`src/rtl/alu_flag_unit_pkg.sv`:
```
// rtl/alu_flag_unit_pkg.sv - shared PSR layout and branch condition codes
package alu_flag_unit_pkg;

    typedef logic [3:0] psr_t;

    localparam int PSR_N = 3;
    localparam int PSR_Z = 2;
    localparam int PSR_C = 1;
    localparam int PSR_V = 0;

    localparam logic [3:0] COND_EQ = 4'h0;
    localparam logic [3:0] COND_NE = 4'h1;
    localparam logic [3:0] COND_CS = 4'h2;
    localparam logic [3:0] COND_CC = 4'h3;
    localparam logic [3:0] COND_MI = 4'h4;
    localparam logic [3:0] COND_PL = 4'h5;
    localparam logic [3:0] COND_VS = 4'h6;
    localparam logic [3:0] COND_VC = 4'h7;
    localparam logic [3:0] COND_HI = 4'h8;
    localparam logic [3:0] COND_LS = 4'h9;
    localparam logic [3:0] COND_GE = 4'hA;
    localparam logic [3:0] COND_LT = 4'hB;
    localparam logic [3:0] COND_GT = 4'hC;
    localparam logic [3:0] COND_LE = 4'hD;
    localparam logic [3:0] COND_AL = 4'hE;
    localparam logic [3:0] COND_NV = 4'hF;

endpackage

```
`src/rtl/alu_flag_unit_stack.sv`:
```
// rtl/alu_flag_unit_stack.sv - DEPTH x 4 LIFO shadow stack for PSR save/restore
module flag_stack
    import alu_flag_unit_pkg::*;
#(
    parameter int DEPTH = 4
) (
    input  logic clk,
    input  logic reset,
    input  logic push,
    input  logic pop,
    input  logic err_clr,
    input  psr_t wdata,
    output psr_t rdata,
    output logic pop_ok,
    output logic full,
    output logic empty,
    output logic err
);

    localparam int AW = $clog2(DEPTH);
    localparam int PW = AW + 1;

    logic [PW-1:0] ptr_q, ptr_d;
    logic          err_q, err_d;
    psr_t          mem_q [DEPTH];
    logic          push_only, pop_only, push_ok, err_set;
    logic [AW-1:0] wr_idx, rd_idx;

    assign full   = (ptr_q == PW'(DEPTH));
    assign empty  = (ptr_q == '0);
    assign err    = err_q;
    assign wr_idx = ptr_q[AW-1:0];
    assign rd_idx = AW'(ptr_q - PW'(1));
    assign rdata  = mem_q[rd_idx];

    // Simultaneous push and pop cancel each other and are not an error.
    assign push_only = push & ~pop;
    assign pop_only  = pop & ~push;
    assign push_ok   = push_only & ~full;
    assign pop_ok    = pop_only & ~empty;
    assign err_set   = (push_only & full) | (pop_only & empty);

    always_comb begin
        ptr_d = ptr_q;
        if (push_ok) begin
            ptr_d = ptr_q + PW'(1);
        end else if (pop_ok) begin
            ptr_d = ptr_q - PW'(1);
        end
        err_d = err_q;
        if (err_set) begin
            err_d = 1'b1;
        end else if (err_clr) begin
            err_d = 1'b0;
        end
    end

    always_ff @(posedge clk) begin
        if (reset) begin
            ptr_q <= '0;
            err_q <= 1'b0;
        end else begin
            ptr_q <= ptr_d;
            err_q <= err_d;
        end
    end

    always_ff @(posedge clk) begin
        if (!reset && push_ok) begin
            mem_q[wr_idx] <= wdata;
        end
    end

endmodule

```
`src/rtl/alu_flag_unit.sv`:
```
// rtl/alu_flag_unit.sv - PSR latch, branch condition evaluator and shadow stack top
module alu_flag_unit
    import alu_flag_unit_pkg::*;
#(
    parameter int DEPTH = 4
) (
    input  logic       clk,
    input  logic       reset,
    input  logic       flag_we,
    input  logic       c_in,
    input  logic       v_in,
    input  logic       n_in,
    input  logic       z_in,
    input  logic [3:0] flag_mask,
    input  logic [3:0] cond,
    input  logic       cond_valid,
    output logic       taken,
    output logic       taken_valid,
    input  logic       push,
    input  logic       pop,
    output logic [3:0] psr,
    output logic       carry_out,
    output logic       full,
    output logic       empty,
    output logic       stack_err,
    input  logic       err_clr
);

    psr_t psr_q, psr_d;
    logic taken_q, taken_d;
    logic taken_valid_q, taken_valid_d;
    logic cond_true;
    logic f_n, f_z, f_c, f_v;
    psr_t flag_new, stack_rdata;
    logic pop_ok;

    flag_stack #(.DEPTH(DEPTH)) u_stack (
        .clk    (clk),
        .reset  (reset),
        .push   (push),
        .pop    (pop),
        .err_clr(err_clr),
        .wdata  (psr_q),
        .rdata  (stack_rdata),
        .pop_ok (pop_ok),
        .full   (full),
        .empty  (empty),
        .err    (stack_err)
    );

    assign f_n      = psr_q[PSR_N];
    assign f_z      = psr_q[PSR_Z];
    assign f_c      = psr_q[PSR_C];
    assign f_v      = psr_q[PSR_V];
    assign flag_new = {n_in, z_in, c_in, v_in};

    always_comb begin
        cond_true = 1'b0;
        case (cond)
            COND_EQ: cond_true = f_z;
            COND_NE: cond_true = ~f_z;
            COND_CS: cond_true = f_c;
            COND_CC: cond_true = ~f_c;
            COND_MI: cond_true = f_n;
            COND_PL: cond_true = ~f_n;
            COND_VS: cond_true = f_v;
            COND_VC: cond_true = ~f_v;
            COND_HI: cond_true = f_c & ~f_z;
            COND_LS: cond_true = ~f_c | f_z;
            COND_GE: cond_true = (f_n == f_v);
            COND_LT: cond_true = (f_n != f_v);
            COND_GT: cond_true = ~f_z & (f_n == f_v);
            COND_LE: cond_true = f_z | (f_n != f_v);
            COND_AL: cond_true = 1'b1;
            COND_NV: cond_true = 1'b0;
        endcase
    end

    // A successful pop restores the saved flags and discards any ALU write.
    always_comb begin
        psr_d = psr_q;
        if (pop_ok) begin
            psr_d = stack_rdata;
        end else if (flag_we) begin
            psr_d = (psr_q & ~flag_mask) | (flag_new & flag_mask);
        end
        taken_d       = cond_valid ? cond_true : taken_q;
        taken_valid_d = cond_valid;
    end

    always_ff @(posedge clk) begin
        if (reset) begin
            psr_q         <= '0;
            taken_q       <= 1'b0;
            taken_valid_q <= 1'b0;
        end else begin
            psr_q         <= psr_d;
            taken_q       <= taken_d;
            taken_valid_q <= taken_valid_d;
        end
    end

    assign psr         = psr_q;
    assign carry_out   = psr_q[PSR_C];
    assign taken       = taken_q;
    assign taken_valid = taken_valid_q;

endmodule

```
`config.mk`:
```
export PLATFORM = ihp-sg13g2
export DESIGN_NAME = alu_flag_unit
export DESIGN_NICKNAME = d
export VERILOG_FILES = /design/src/rtl/alu_flag_unit_pkg.sv /design/src/rtl/alu_flag_unit_stack.sv /design/src/rtl/alu_flag_unit.sv
export SDC_FILE = /design/constraint.sdc
export NUM_CORES = 1
export LEC_CHECK = 0
export BUFFER_PORTS_ARGS = -buffer_cell sg13g2_buf_2
export CORE_MARGIN = 22
export CORE_UTILIZATION = 40
export CTS_CLUSTER_DIAMETER = 80
export DETAILED_ROUTE_END_ITERATION = 8
export PLACE_DENSITY = 0.61
export RECOVER_POWER = 25
export SLEW_MARGIN = 0
export SYNTH_ARGS = -nofsm -noshare
export SYNTH_HDL_FRONTEND = slang
export SYNTH_SLANG_ARGS = --single-unit
```
`constraint.sdc`:
```
create_clock -name clk -period 1.2 [get_ports clk]
set_clock_uncertainty 0.1 [all_clocks]
set_input_delay 0.24 -clock clk [delete_from_list [all_inputs] [get_ports clk]]
set_output_delay 0.24 -clock clk [all_outputs]
set_load 0.1 [all_outputs]
```
`ihp-sg13g2_excerpts/config.mk`:
```
# Excerpt of ihp-sg13g2/config.mk
# The design's config.mk overrides what is set with ?=.
export DONT_USE_CELLS += \
sg13g2_lgcp_1 \
sg13g2_sighold \
sg13g2_slgcp_1 \
sg13g2_dfrbp_2
export IO_PLACER_V ?= Metal2
export IO_PLACER_H ?= Metal3
export MIN_ROUTING_LAYER    ?= Metal2
export MAX_ROUTING_LAYER    ?= Metal5
```
`ihp-sg13g2_excerpts/tech.lef`:
```
# Excerpt of ihp-sg13g2/lef/sg13g2_tech.lef
LAYER Metal2
  TYPE ROUTING ;
  DIRECTION VERTICAL ;
  PITCH 0.48 ;
  WIDTH 0.20 ;
END Metal2
LAYER Metal3
  TYPE ROUTING ;
  DIRECTION HORIZONTAL ;
  PITCH 0.42 ;
  WIDTH 0.20 ;
END Metal3
LAYER Metal4
  TYPE ROUTING ;
  DIRECTION VERTICAL ;
  PITCH 0.48 ;
  WIDTH 0.20 ;
END Metal4
LAYER Metal5
  TYPE ROUTING ;
  DIRECTION HORIZONTAL ;
  PITCH 0.42 ;
  WIDTH 0.20 ;
END Metal5
# Excerpt of ihp-sg13g2/lef/sg13g2_stdcell.lef
SITE CoreSite
  CLASS CORE ;
  SIZE 0.48 BY 3.78 ;
END CoreSite
```
`ihp-sg13g2_excerpts/setRC.tcl`:
```
# Excerpt of ihp-sg13g2/setRC.tcl
# Resistance in kohm and capacitance in pF, per um of wire. Final timing uses extracted values instead.
set_layer_rc -layer Metal2 -resistance 2.53519E-03 -capacitance 1.69121E-04
set_layer_rc -layer Metal3 -resistance 1.54329E-03 -capacitance 1.82832E-04
set_layer_rc -layer Metal4 -resistance 6.31424E-04 -capacitance 1.66454E-04
set_layer_rc -layer Metal5 -resistance 6.84051E-04 -capacitance 8.57431E-05
set_wire_rc -signal -resistance 2.07259E-03 -capacitance 1.73072E-04
set_wire_rc -clock -resistance 2.48603E-03 -capacitance 1.44812E-04
```
`ihp-sg13g2_excerpts/cells.lib`:
```
/* An excerpt, not the whole library; the values are those that the flow read. It holds, for a
   selection of cell families, the type with the most total area after synthesis of the first run.
   Some cells of the worst setup path after layout of the first run are included. Delay tables are
   given for some arcs of that path. The other tables are samples, cut to their first index points.
   Other cells, attributes and tables are omitted. */
/* ihp-sg13g2/lib/sg13g2_stdcell_typ_1p20V_25C.lib */
library (sg13g2_stdcell_typ_1p20V_25C) {
  delay_model : table_lookup;
  capacitive_load_unit (1,pf);
  leakage_power_unit : "1pW";
  time_unit : "1ns";
  voltage_unit : "1V";
  nom_temperature : 25;
  nom_voltage : 1.2;
  operating_conditions (sg13g2_stdcell_typ_1p20V_25C) {
    process : 1;
    temperature : 25;
    voltage : 1.2;
  }
  lu_table_template (TIMING_DELAY_7x7ds1) {
    variable_1 : input_net_transition;
    variable_2 : total_output_net_capacitance;
  }
  power_lut_template (passive_POWER_7x1ds1) {
    variable_1 : input_transition_time;
  }
  cell (sg13g2_a221oi_1) {
    area : 14.5152;
    cell_leakage_power : 157.856;
    pin (Y) {
      direction : "output";
      function : "!((A1*A2)+(B1*B2)+C1)";
      max_capacitance : 0.3;
    }
    pin (A1) {
      direction : "input";
      capacitance : 0.00296655;
    }
    pin (A2) {
      direction : "input";
      capacitance : 0.00300247;
    }
    pin (B1) {
      direction : "input";
      capacitance : 0.00292453;
    }
    pin (B2) {
      direction : "input";
      capacitance : 0.00302059;
    }
    pin (C1) {
      direction : "input";
      capacitance : 0.0028559;
    }
  }
  cell (sg13g2_buf_2) {
    area : 9.072;
    pin (X) {
      direction : "output";
      function : "A";
      max_capacitance : 0.6;
      timing () {
        related_pin : "A";
        timing_sense : positive_unate;
        timing_type : combinational;
        cell_rise (TIMING_DELAY_7x7ds1) {
          index_1 ("0.0186, 0.0966, 0.174, 0.3294, 0.6408, 1.263, 2.5074");
          index_2 ("0.001, 0.0468, 0.078, 0.1296, 0.216, 0.36, 0.6");
          values ( \
            "0.0560683, 0.126202, 0.169967, 0.241918, 0.362315, 0.562233, 0.895548", \
            "0.0935084, 0.164723, 0.20844, 0.280341, 0.400506, 0.601202, 0.934418", \
            "0.117733, 0.190429, 0.234213, 0.306203, 0.42641, 0.626761, 0.960431", \
            "0.152792, 0.229717, 0.272788, 0.344359, 0.46425, 0.664215, 0.997503", \
            "0.200937, 0.287749, 0.330368, 0.401223, 0.520785, 0.719891, 1.05289", \
            "0.26609, 0.368462, 0.411913, 0.48229, 0.601108, 0.800279, 1.13212", \
            "0.354724, 0.48041, 0.528316, 0.600564, 0.719995, 0.917843, 1.24889" \
          );
        }
      }
    }
    pin (A) {
      direction : "input";
      capacitance : 0.00261926;
    }
  }
  cell (sg13g2_dfrbpq_1) {
    area : 48.9888;
    cell_leakage_power : 510.516;
    pin (Q) {
      direction : "output";
      function : "IQ";
      max_capacitance : 0.3;
      timing () {
        related_pin : "CLK";
        timing_sense : non_unate;
        timing_type : rising_edge;
        cell_rise (TIMING_DELAY_7x7ds1) {
          index_1 ("0.0186, 0.0966, 0.174, 0.3294, 0.6408, 1.263, 2.5074");
          index_2 ("0.001, 0.0234, 0.039, 0.0648, 0.108, 0.18, 0.3");
          values ( \
            "0.156312, 0.221556, 0.264872, 0.336742, 0.456284, 0.655461, 0.98727", \
            "0.193883, 0.259702, 0.303134, 0.374646, 0.494267, 0.693571, 1.02603", \
            "0.219552, 0.28525, 0.328671, 0.400172, 0.519756, 0.718981, 1.05283", \
            "0.258003, 0.323679, 0.367198, 0.438686, 0.558207, 0.75734, 1.0894", \
            "0.313349, 0.378983, 0.422406, 0.494019, 0.613563, 0.812697, 1.14462", \
            "0.389671, 0.455303, 0.498808, 0.570266, 0.689911, 0.889149, 1.22102", \
            "0.492522, 0.55849, 0.601935, 0.673454, 0.793027, 0.992345, 1.32417" \
          );
        }
      }
    }
    pin (CLK) {
      direction : "input";
      capacitance : 0.00276968;
      internal_power () {
        rise_power (passive_POWER_7x1ds1) {
          index_1 ("0.0186, 0.0966, 0.174");
          values ( \
            "0.0110468, 0.0106605, 0.0106869" \
          );
        }
      }
    }
    pin (D) {
      direction : "input";
      capacitance : 0.00141962;
    }
    pin (RESET_B) {
      direction : "input";
      capacitance : 0.00508666;
    }
    ff (IQ,IQN) {
      clear : "RESET_B'";
      clocked_on : "CLK";
      next_state : "D";
    }
  }
  cell (sg13g2_mux2_1) {
    area : 18.144;
    cell_leakage_power : 246.339;
    pin (X) {
      direction : "output";
      function : "(!S*A0)+(S*A1)";
      max_capacitance : 0.3;
    }
    pin (A0) {
      direction : "input";
      capacitance : 0.00278055;
    }
    pin (A1) {
      direction : "input";
      capacitance : 0.00288461;
    }
    pin (S) {
      direction : "input";
      capacitance : 0.00505031;
    }
  }
  cell (sg13g2_nand2_1) {
    area : 7.2576;
    cell_leakage_power : 81.2456;
    pin (Y) {
      direction : "output";
      function : "!(A*B)";
      max_capacitance : 0.3;
    }
    pin (A) {
      direction : "input";
      capacitance : 0.00288593;
    }
    pin (B) {
      direction : "input";
      capacitance : 0.00297812;
    }
  }
}
```
Cells and area after synthesis of the first run, for the excerpt's cell types
{ "synth_cell_usage": {"columns": ["lib_cell", "count", "total_area_um2"], "rows": [
  ["dfrbpq_1", 26, 1273.7],
  ["mux2_1", 17, 308.4],
  ["a221oi_1", 7, 101.6],
  ["nand2_1", 11, 79.8],
  ["buf_2", 3, 27.2],
  ["types not in the excerpt (24)", 79, 889.1],
  ["total", 143, 2679.9]
]} }

Slew, load and delay along the final worst setup path of the first run
Extracted parasitics: loads include the wires, and delays are computed at the effective capacitance, not at the whole load.
{ "layout_launch": {"kind": "register -> output", "launch_clk_at_ns": 0.1930} }
{ "layout_arcs": {"columns": ["lib_cell", "arc", "edge_in_out", "input_wire_delay_ns", "in_slew_ns", "output_load_pF", "arc_delay_ns"], "rows": [
  ["dfrbpq_1", "CLK -> Q", "rise -> rise", 0.0000, 0.0464, 0.0092, 0.1936],
  ["buf_1", "A -> X", "rise -> rise", 0.0000, 0.0469, 0.0369, 0.1651],
  ["buf_2", "A -> X", "rise -> rise", 0.0008, 0.1558, 0.1028, 0.2616]
]} }
{ "layout_capture": {"arrival_time_ns": 0.8156, "required_ns": 0.8600, "setup_slack_ns": 0.0444} }

==> results of run 1 <==
-- final timing paths --
| kind | end | depth (start not counted) | slack, ns |
|---|---|---|---|
| setup reg to reg | taken | 5 | 0.12 |
| setup / recovery | carry_out | 2 | 0.04 |
| hold reg to reg | u_stack.err | 2 | 0.21 |
| hold / removal | u_stack.err | 3 | 0.14 |
-- metal layers --
layer,routed length (µm),part of all wire [%],up-vias,GRT usage (%)
Metal5,0,0,-,0
Metal4,61,1.2,0,0
Metal3,1990,39,16,6.37
Metal2,3080,60,509,13.0
Metal1,-,-,651,-
-- power breakdown --
group / total, mW / switching (mW) / internal, mW
Combinational: 0.287 / 0.173 / 0.114
Sequential: 1.28 / 0.0273 / 1.25
Clock: 0.338 / 0.179 / 0.159
-- layout make-up --
type,instances,area (µm²),area share [%]
multi-input cells,102,1290,39.0
flip-flops and latches,26,1280,38.7
repair buffers,45,426,12.9
tie cells,26,189,5.71
clock buffers,5,72.6,2.20
inverters,7,38.1,1.15
clock inverters,2,10.9,0.330
-- synth_stat cells (4+ instances only) --
cell type	number	area [µm²]
sg13g2_a221oi_1	7	102
sg13g2_nor2b_1	4	36.3
sg13g2_nor2_1	7	50.8
sg13g2_nand2b_1	7	63.5
sg13g2_nand3_1	5	45.4
sg13g2_xnor2_1	4	58.1
sg13g2_nor3_1	5	45.4
sg13g2_o21ai_1	6	54.4
sg13g2_a21oi_1	8	72.6
sg13g2_dfrbpq_1	26	1270
sg13g2_inv_1	7	38.1
sg13g2_mux2_1	17	308
sg13g2_mux4_1	4	152
sg13g2_nand2_1	11	79.8
-- cell families after synthesis --
kind of cell	count (synthesis)	synth area share [%]
AO/OA/AOI/OAI	22	9.00
XOR/XNOR	4	2.17
buffers and inverters	14	3.79
flip-flops	26	47.5
multiplexers	22	17.9
other	1	0.271
AND/OR/NAND/NOR	54	19.3
-- sequential cells by signal (all words and copies together), names as in the netlist --
name and flops:
u_stack.mem_q 16, psr 4, u_stack.ptr_q 3, taken 1
taken_valid 1, u_stack.err 1
-- per-stage QoR --
| stage | utilization (%) | worst slack, ns |
|---|---|---|
| after CTS | 50.8 | 0.000483 |
| after global placement | 49.4 | -0.0120 |
| final | 51.0 | 0.0444 |
| after global routing | 51.0 | -0.0310 |
| after floorplan | - | -0.146 |
| after detailed placement | 49.4 | -0.0118 |
-- worst max-delay path, cell delays in order, from the launching register on --
cell	delay, ns
sg13g2_dfrbpq_1	0.19
sg13g2_buf_1	0.17
sg13g2_buf_2	0.26
==> metrics.md, run 1 <==
| Metric | Value |
|---|---|
| DRT iter0 DRCs | `69` |
| Leakage power of the design | `209 nW` |
| Final std cell area, no fill | `3300 µm²` |
| Fill cells | `401` |
| Cts-stage hold buffer count | `0` |
| Crit Reg-Reg Startpoint | `psr[0]` |
| Number of global-route vias before repair | `1213` |
| # setup viols final | `0` |
| Instance area after placement | `3200 µm²` |
| CP required | `0.86 ns` |
| Slew Limit Headroom | `83.3%` |
| Avg Inst Size Synth | `18.7 µm²` |
| First-pass GRT wire length | `7990 µm` |
| Antenna cell count | `0` |
| Outcome | `completed` |
| CTS sink cnt | `26` |
| Most common library cell in the layout ignoring fill and taps | `sg13g2_tiehi` |
| Worst hold slack | `0.142 ns` |
| Clock buffers created by TritonCTS | `5` |
| H-tree levels | `2` |
| CTS tree | `built` |
| Pins over their fanout limit | `0` |
| Ratio of cells with drive above 1 in the final layout | `20.2%` |
| Tot GR Track Use | `4.62%` |
| Final weighted congestion in routability-driven placement | `0.473` |
| Via/cell ratio | `5.52` |
| Synthesized netlist cell count | `143` |
| Largest net degree at the start of global routing | `9` |
| Effective utilization at floorplan | `41.4%` |
| CP Class | `reg -> out` |
| Drt drc | `0` |
| Total of flip-flops plus latches after synthesis | `26` |
| Post-CTS setup buffers | `0` |
| Total instance count after detailed placement | `206` |
| Overall power of the completed layout | `1.90 mW` |
| PostCTS Resize Cnt | `1` |
| Sequential element share of the synthesized area | `47.5%` |
| Cell area after synthesis | `2680 µm²` |
| Worst Tran Pin Value | `0.420 ns` |
| Area of the die | `15800 µm²` |
| Number of max-slew violations in the final report | `0` |
| Crit. Startpoint | `psr[1]` |
| Hold path startpoint | `err_clr` |
| Hold violation total from the final report | `0` |
| Post-detailed-routing wire length | `5130 µm` |
| Post-route setup TNS | `0 ns` |
| Total via count after detailed routing | `1176` |
| DRT Pass-1 Iters | `4` |
| Category of the worst setup path launch point | `flop` |
| Synth unique cells | `29` |
| Wirelength per Cell | `24.1 µm` |
| Core Rows | `21` |
| Final Critical Period | `1.16 ns` |
| Port bufs | `28` |
| Area growth, synth to finish | `23.2%` |
| Clock Latency Late Sink | `0.20 ns` |
| Reg clk slew, reported paths | `0.05 ns` |
| Post-DP HPWL | `4200 µm` |
| Kind of path behind the tightest hold check | `in -> reg` |
| Number of antenna violations at the first check in global routing | `0` |
| Height of the die | `126 µm` |
| Post-layout nets | `232` |
| Number of standard cells in the layout, taps in and fillers out | `213` |
| Buffer depth of the longest clock path | `2` |
| Count of warnings emitted by yosys | `1` |
| Total overflow reported by the global router | `0` |
| Worst IR Drop VDD | `5.94 mV` |
| Floorplan core area | `6480 µm²` |
| Most frequently used flop master after synthesis | `sg13g2_dfrbpq_1` |
| Final Cycle Share | `96.3%` |
| Die extent in x | `126 µm` |
| Achievable clock frequency | `865 MHz` |
| Number of placed I/O pins | `29` |
| Kind of end point of the critical path | `output pin` |
| Well tap count | `0` |
| Maxcap violations | `0` |
| Crit path arrival time | `0.82 ns` |
| Critical-path maximum fanout | `6` |
| CTS Root Buffer Type | `sg13g2_buf_4` |
| Top library cells by usage in the layout, fill and taps aside | `sg13g2_tiehi (26), sg13g2_buf_2 (24), sg13g2_dfrbpq_1 (24)` |
| Cell Pwr Density | `576 nW/µm²` |
| RSZ-0062 raised after global routing | `true` |
| Post-DRT Antenna Nets | `0` |
No activity file was read; power rests on OpenSTA's default activity.
==> run 2, diff against run 1 <==
--- a/config.mk
+++ b/config.mk
@@ -10,7 +10,7 @@
 export CORE_UTILIZATION = 40
 export CTS_CLUSTER_DIAMETER = 80
 export DETAILED_ROUTE_END_ITERATION = 8
-export PLACE_DENSITY = 0.61
+export PLACE_DENSITY = 0.63
 export RECOVER_POWER = 25
 export SLEW_MARGIN = 0
 export SYNTH_ARGS = -nofsm -noshare
==> constraint.sdc (replaced) <==
create_clock -name clk -period 1 [get_ports clk]
set_clock_uncertainty 0.1 [all_clocks]
set_input_delay 0.2 -clock clk [delete_from_list [all_inputs] [get_ports clk]]
set_output_delay 0.2 -clock clk [all_outputs]
set_load 0.1 [all_outputs]
==> metrics.md, run 2 (same netlist as run 1, synthesis figures left out) <==
| Metric | Value |
|---|---|
| Outcome | `complete, but fails checks` |
| Failing checks | `negative setup slack` |
| Wire length on Metal3 | `2230 µm (+12%)` |
| CTS tree | `built` |
| # setup viols final | `10 (+10)` |
| Master of the slowest instance on the critical path | `sg13g2_dfrbpq_2` |
| Final weighted congestion in routability-driven placement | `0.501 (+6.0%)` |
| Height of the die | `126 µm (unchanged)` |
| Largest reg by FF count | `u_stack.mem_q` |
| Antenna cell count | `0 (unchanged)` |
| Cts-stage hold buffer count | `0 (unchanged)` |
| Slew Limit Headroom | `90.7% (+7.5 points)` |
| Sw Ratio | `20.4% (+0.45 points)` |
| CTS Root Buffer Type | `sg13g2_buf_4` |
| Worst hold slack | `0.0994 ns (-0.0423 ns)` |
| Area of the die | `15800 µm² (unchanged)` |
| Number of antenna violations at the first check in global routing | `0 (unchanged)` |
| Category of the worst setup path launch point | `flop` |
| Maxcap violations | `0 (unchanged)` |
| Share of total power in the clock network | `18.0% (+0.2 points)` |
| Net Switching | `488 µW (+29%)` |
| Total buffers and inverters traversed by the critical path | `2 (unchanged)` |
| Post-layout nets | `255 (+9.9%)` |
| RSZ-0062 raised after global routing | `true` |
| Achievable clock frequency | `960 MHz` |
| Kind of path behind the tightest hold check | `in -> reg` |
| Drt drc | `0 (unchanged)` |
| Number of global-route vias before repair | `1346 (+11%)` |
| Number of max-slew violations in the final report | `0 (unchanged)` |
| Critical-path maximum fanout | `7 (+1)` |
| Cell Pwr Density | `624 nW/µm² (+8.5%)` |
| DRT iter0 DRCs | `54 (-22%)` |
| Total overflow reported by the global router | `0 (unchanged)` |
| Well tap count | `0 (unchanged)` |
| Max reg flops | `16 (unchanged)` |
| Combinational Power Share | `18.1% (+3.0 points)` |
| PnR worst setup slack | `-0.0418 ns (-0.0862 ns)` |
| Floorplan core area | `6480 µm² (unchanged)` |
| Via/cell ratio | `5.52 (about the same)` |
| Top library cells by usage in the layout, fill and taps aside | `sg13g2_buf_1 (27), sg13g2_tiehi (26), sg13g2_buf_2 (23)` |
| Final std cell area, no fill | `3830 µm² (+16%)` |
| Number of placed I/O pins | `29 (unchanged)` |
| Instance area after placement | `3410 µm² (+6.5%)` |
| Most common library cell in the layout ignoring fill and taps | `sg13g2_buf_1` |
| Final Critical Period | `1.04 ns` |
| Reg clk slew, reported paths | `0.05 ns (about the same)` |
| Hold violation total from the final report | `0 (unchanged)` |
| Worst IR Drop VDD | `5.81 mV (-2.0%)` |
| CP Class | `reg -> out` |
| Buffer depth of the longest clock path | `2 (unchanged)` |
| Post-DP HPWL | `4240 µm (+1.0%)` |
| Pre-CTS setup slack | `-0.139 ns (-0.127 ns)` |
| H-tree levels | `2 (unchanged)` |
| Wirelength per Cell | `23.3 µm (-3.1%)` |
| Final Cycle Share | `104%` |
| Post-DRT Antenna Nets | `0 (unchanged)` |
| DRT Pass-1 Iters | `4 (unchanged)` |
| Area growth, synth to finish | `43.1%` |
| Die extent in x | `126 µm (unchanged)` |
| Clock buffers created by TritonCTS | `5 (unchanged)` |
| Effective utilization at floorplan | `41.4% (unchanged)` |
| CTS sink cnt | `26 (unchanged)` |
| Largest net degree at the start of global routing | `9 (unchanged)` |
| Pins over their fanout limit | `0 (unchanged)` |
| Clock Latency Late Sink | `0.19 ns (about the same)` |
| First-pass GRT wire length | `8350 µm (+4.5%)` |
| Crit path arrival time | `0.74 ns (-0.08 ns)` |
| Cell Int Power | `1.91 mW (+25%)` |
| Tot GR Track Use | `4.75% (+0.14 points)` |
| Total via count after detailed routing | `1309 (+11%)` |
| Overall power of the completed layout | `2.39 mW (+26%)` |
| Cell family with most CP delay | `flip-flops` |
| Max incr delay on CP | `0.22 ns (-0.04 ns)` |
| Worst Tran Pin Value | `0.233 ns (-0.187 ns)` |
| Ratio of cells with drive above 1 in the final layout | `28.7% (+8.5 points)` |
| Seq pwr share | `63.9% (-3.2 points)` |
| Leakage power of the design | `196 nW (-6.2%)` |
| CP required | `0.70 ns (-0.16 ns)` |
| Routed length on Metal4 | `150 µm (+150%)` |
| Ordered cell list for the critical path | `nor3_2 -> buf_2 -> buf_16` |
| Metal2 layer wirelength in the final routing | `3150 µm (+2.2%)` |
| Post-detailed-routing wire length | `5530 µm (+7.8%)` |
| Port bufs | `28 (unchanged)` |
| Post-route setup TNS | `-0.170 ns (-0.170 ns)` |
| Kind of end point of the critical path | `output pin` |
| Core Rows | `21 (unchanged)` |
==> run 2: changes by cell type in the layout (fill, tap and decap cells not counted), moves of 2 or more <==
cell / delta
sg13g2_buf_1: +10
sg13g2_buf_16: +4
sg13g2_buf_4: +2
sg13g2_buf_8: +9
sg13g2_dfrbpq_1: -4
sg13g2_dfrbpq_2: +4
sg13g2_nor4_1: -2
sg13g2_nor4_2: +2
==> run 2: final timing paths <==
| kind | slack, ns | from | end | depth (start not counted) |
|---|---|---|---|---|
| worst max register to register | -0.02 | u_stack.ptr_q[0] | u_stack.mem_q[2][2] | 4 |
| worst min register to register | 0.21 | u_stack.err | u_stack.err | 2 |
| worst min-delay path | 0.1 | err_clr | u_stack.err | 3 |
| worst max-delay path | -0.04 | u_stack.ptr_q[0] | empty | 3 |
==> run 2: power by group through the flow <==
stage                     registers [mW]  logic (mW)  clock network (mW)
final                               1.53       0.434               0.430
after detailed placement            1.55       0.372                   0
after CTS                           1.53       0.409               0.447
after floorplan                     1.61       0.182                   0
after global routing                1.53       0.462               0.486
after global placement              1.55       0.364                   0
==> run 2: layout make-up <==
class,count,area [µm²]
clock buffer,6,79.8
clock inverter,2,10.9
fill,336,2640
inverter,7,39.9
multi-input combinational,102,1320
sequential,26,1280
tie,26,189
timing repair buffer,68,905
==> run 2: metal layers <==
| layer | part of all wire, % | vias up | track usage (%) |
|---|---|---|---|
| Metal4 | 2.7 | 0 | 0.0899 |
| Metal1 | - | 702 | - |
| Metal2 | 57 | 576 | 12.8 |
| Metal5 | 0 | - | 0 |
| Metal3 | 40 | 31 | 6.91 |
==> run 2: worst register-to-register path, stage by stage (launching register included) <==
cell             delay (ns)
sg13g2_dfrbpq_2        0.22
sg13g2_buf_1           0.10
sg13g2_buf_8           0.09
sg13g2_nor3_2          0.19
sg13g2_mux2_1          0.21
==> run 2: what timing repair did <==
action                     4_1_cts  5_1_grt
setup buffers                    8        5
pin swaps                        7       10
setup endpoints to repair        8       28
gates resized for setup         20       17
==> run 2: metrics by stage <==
| stage | utilization (%) | instances |
|---|---|---|
| floorplan | - | 168 |
| global placement | 52.6 | 217 |
| detailed placement | 52.6 | 217 |
| CTS | 56.4 | 233 |
| global route | 59.2 | 237 |
| finish | 59.2 | 237 |
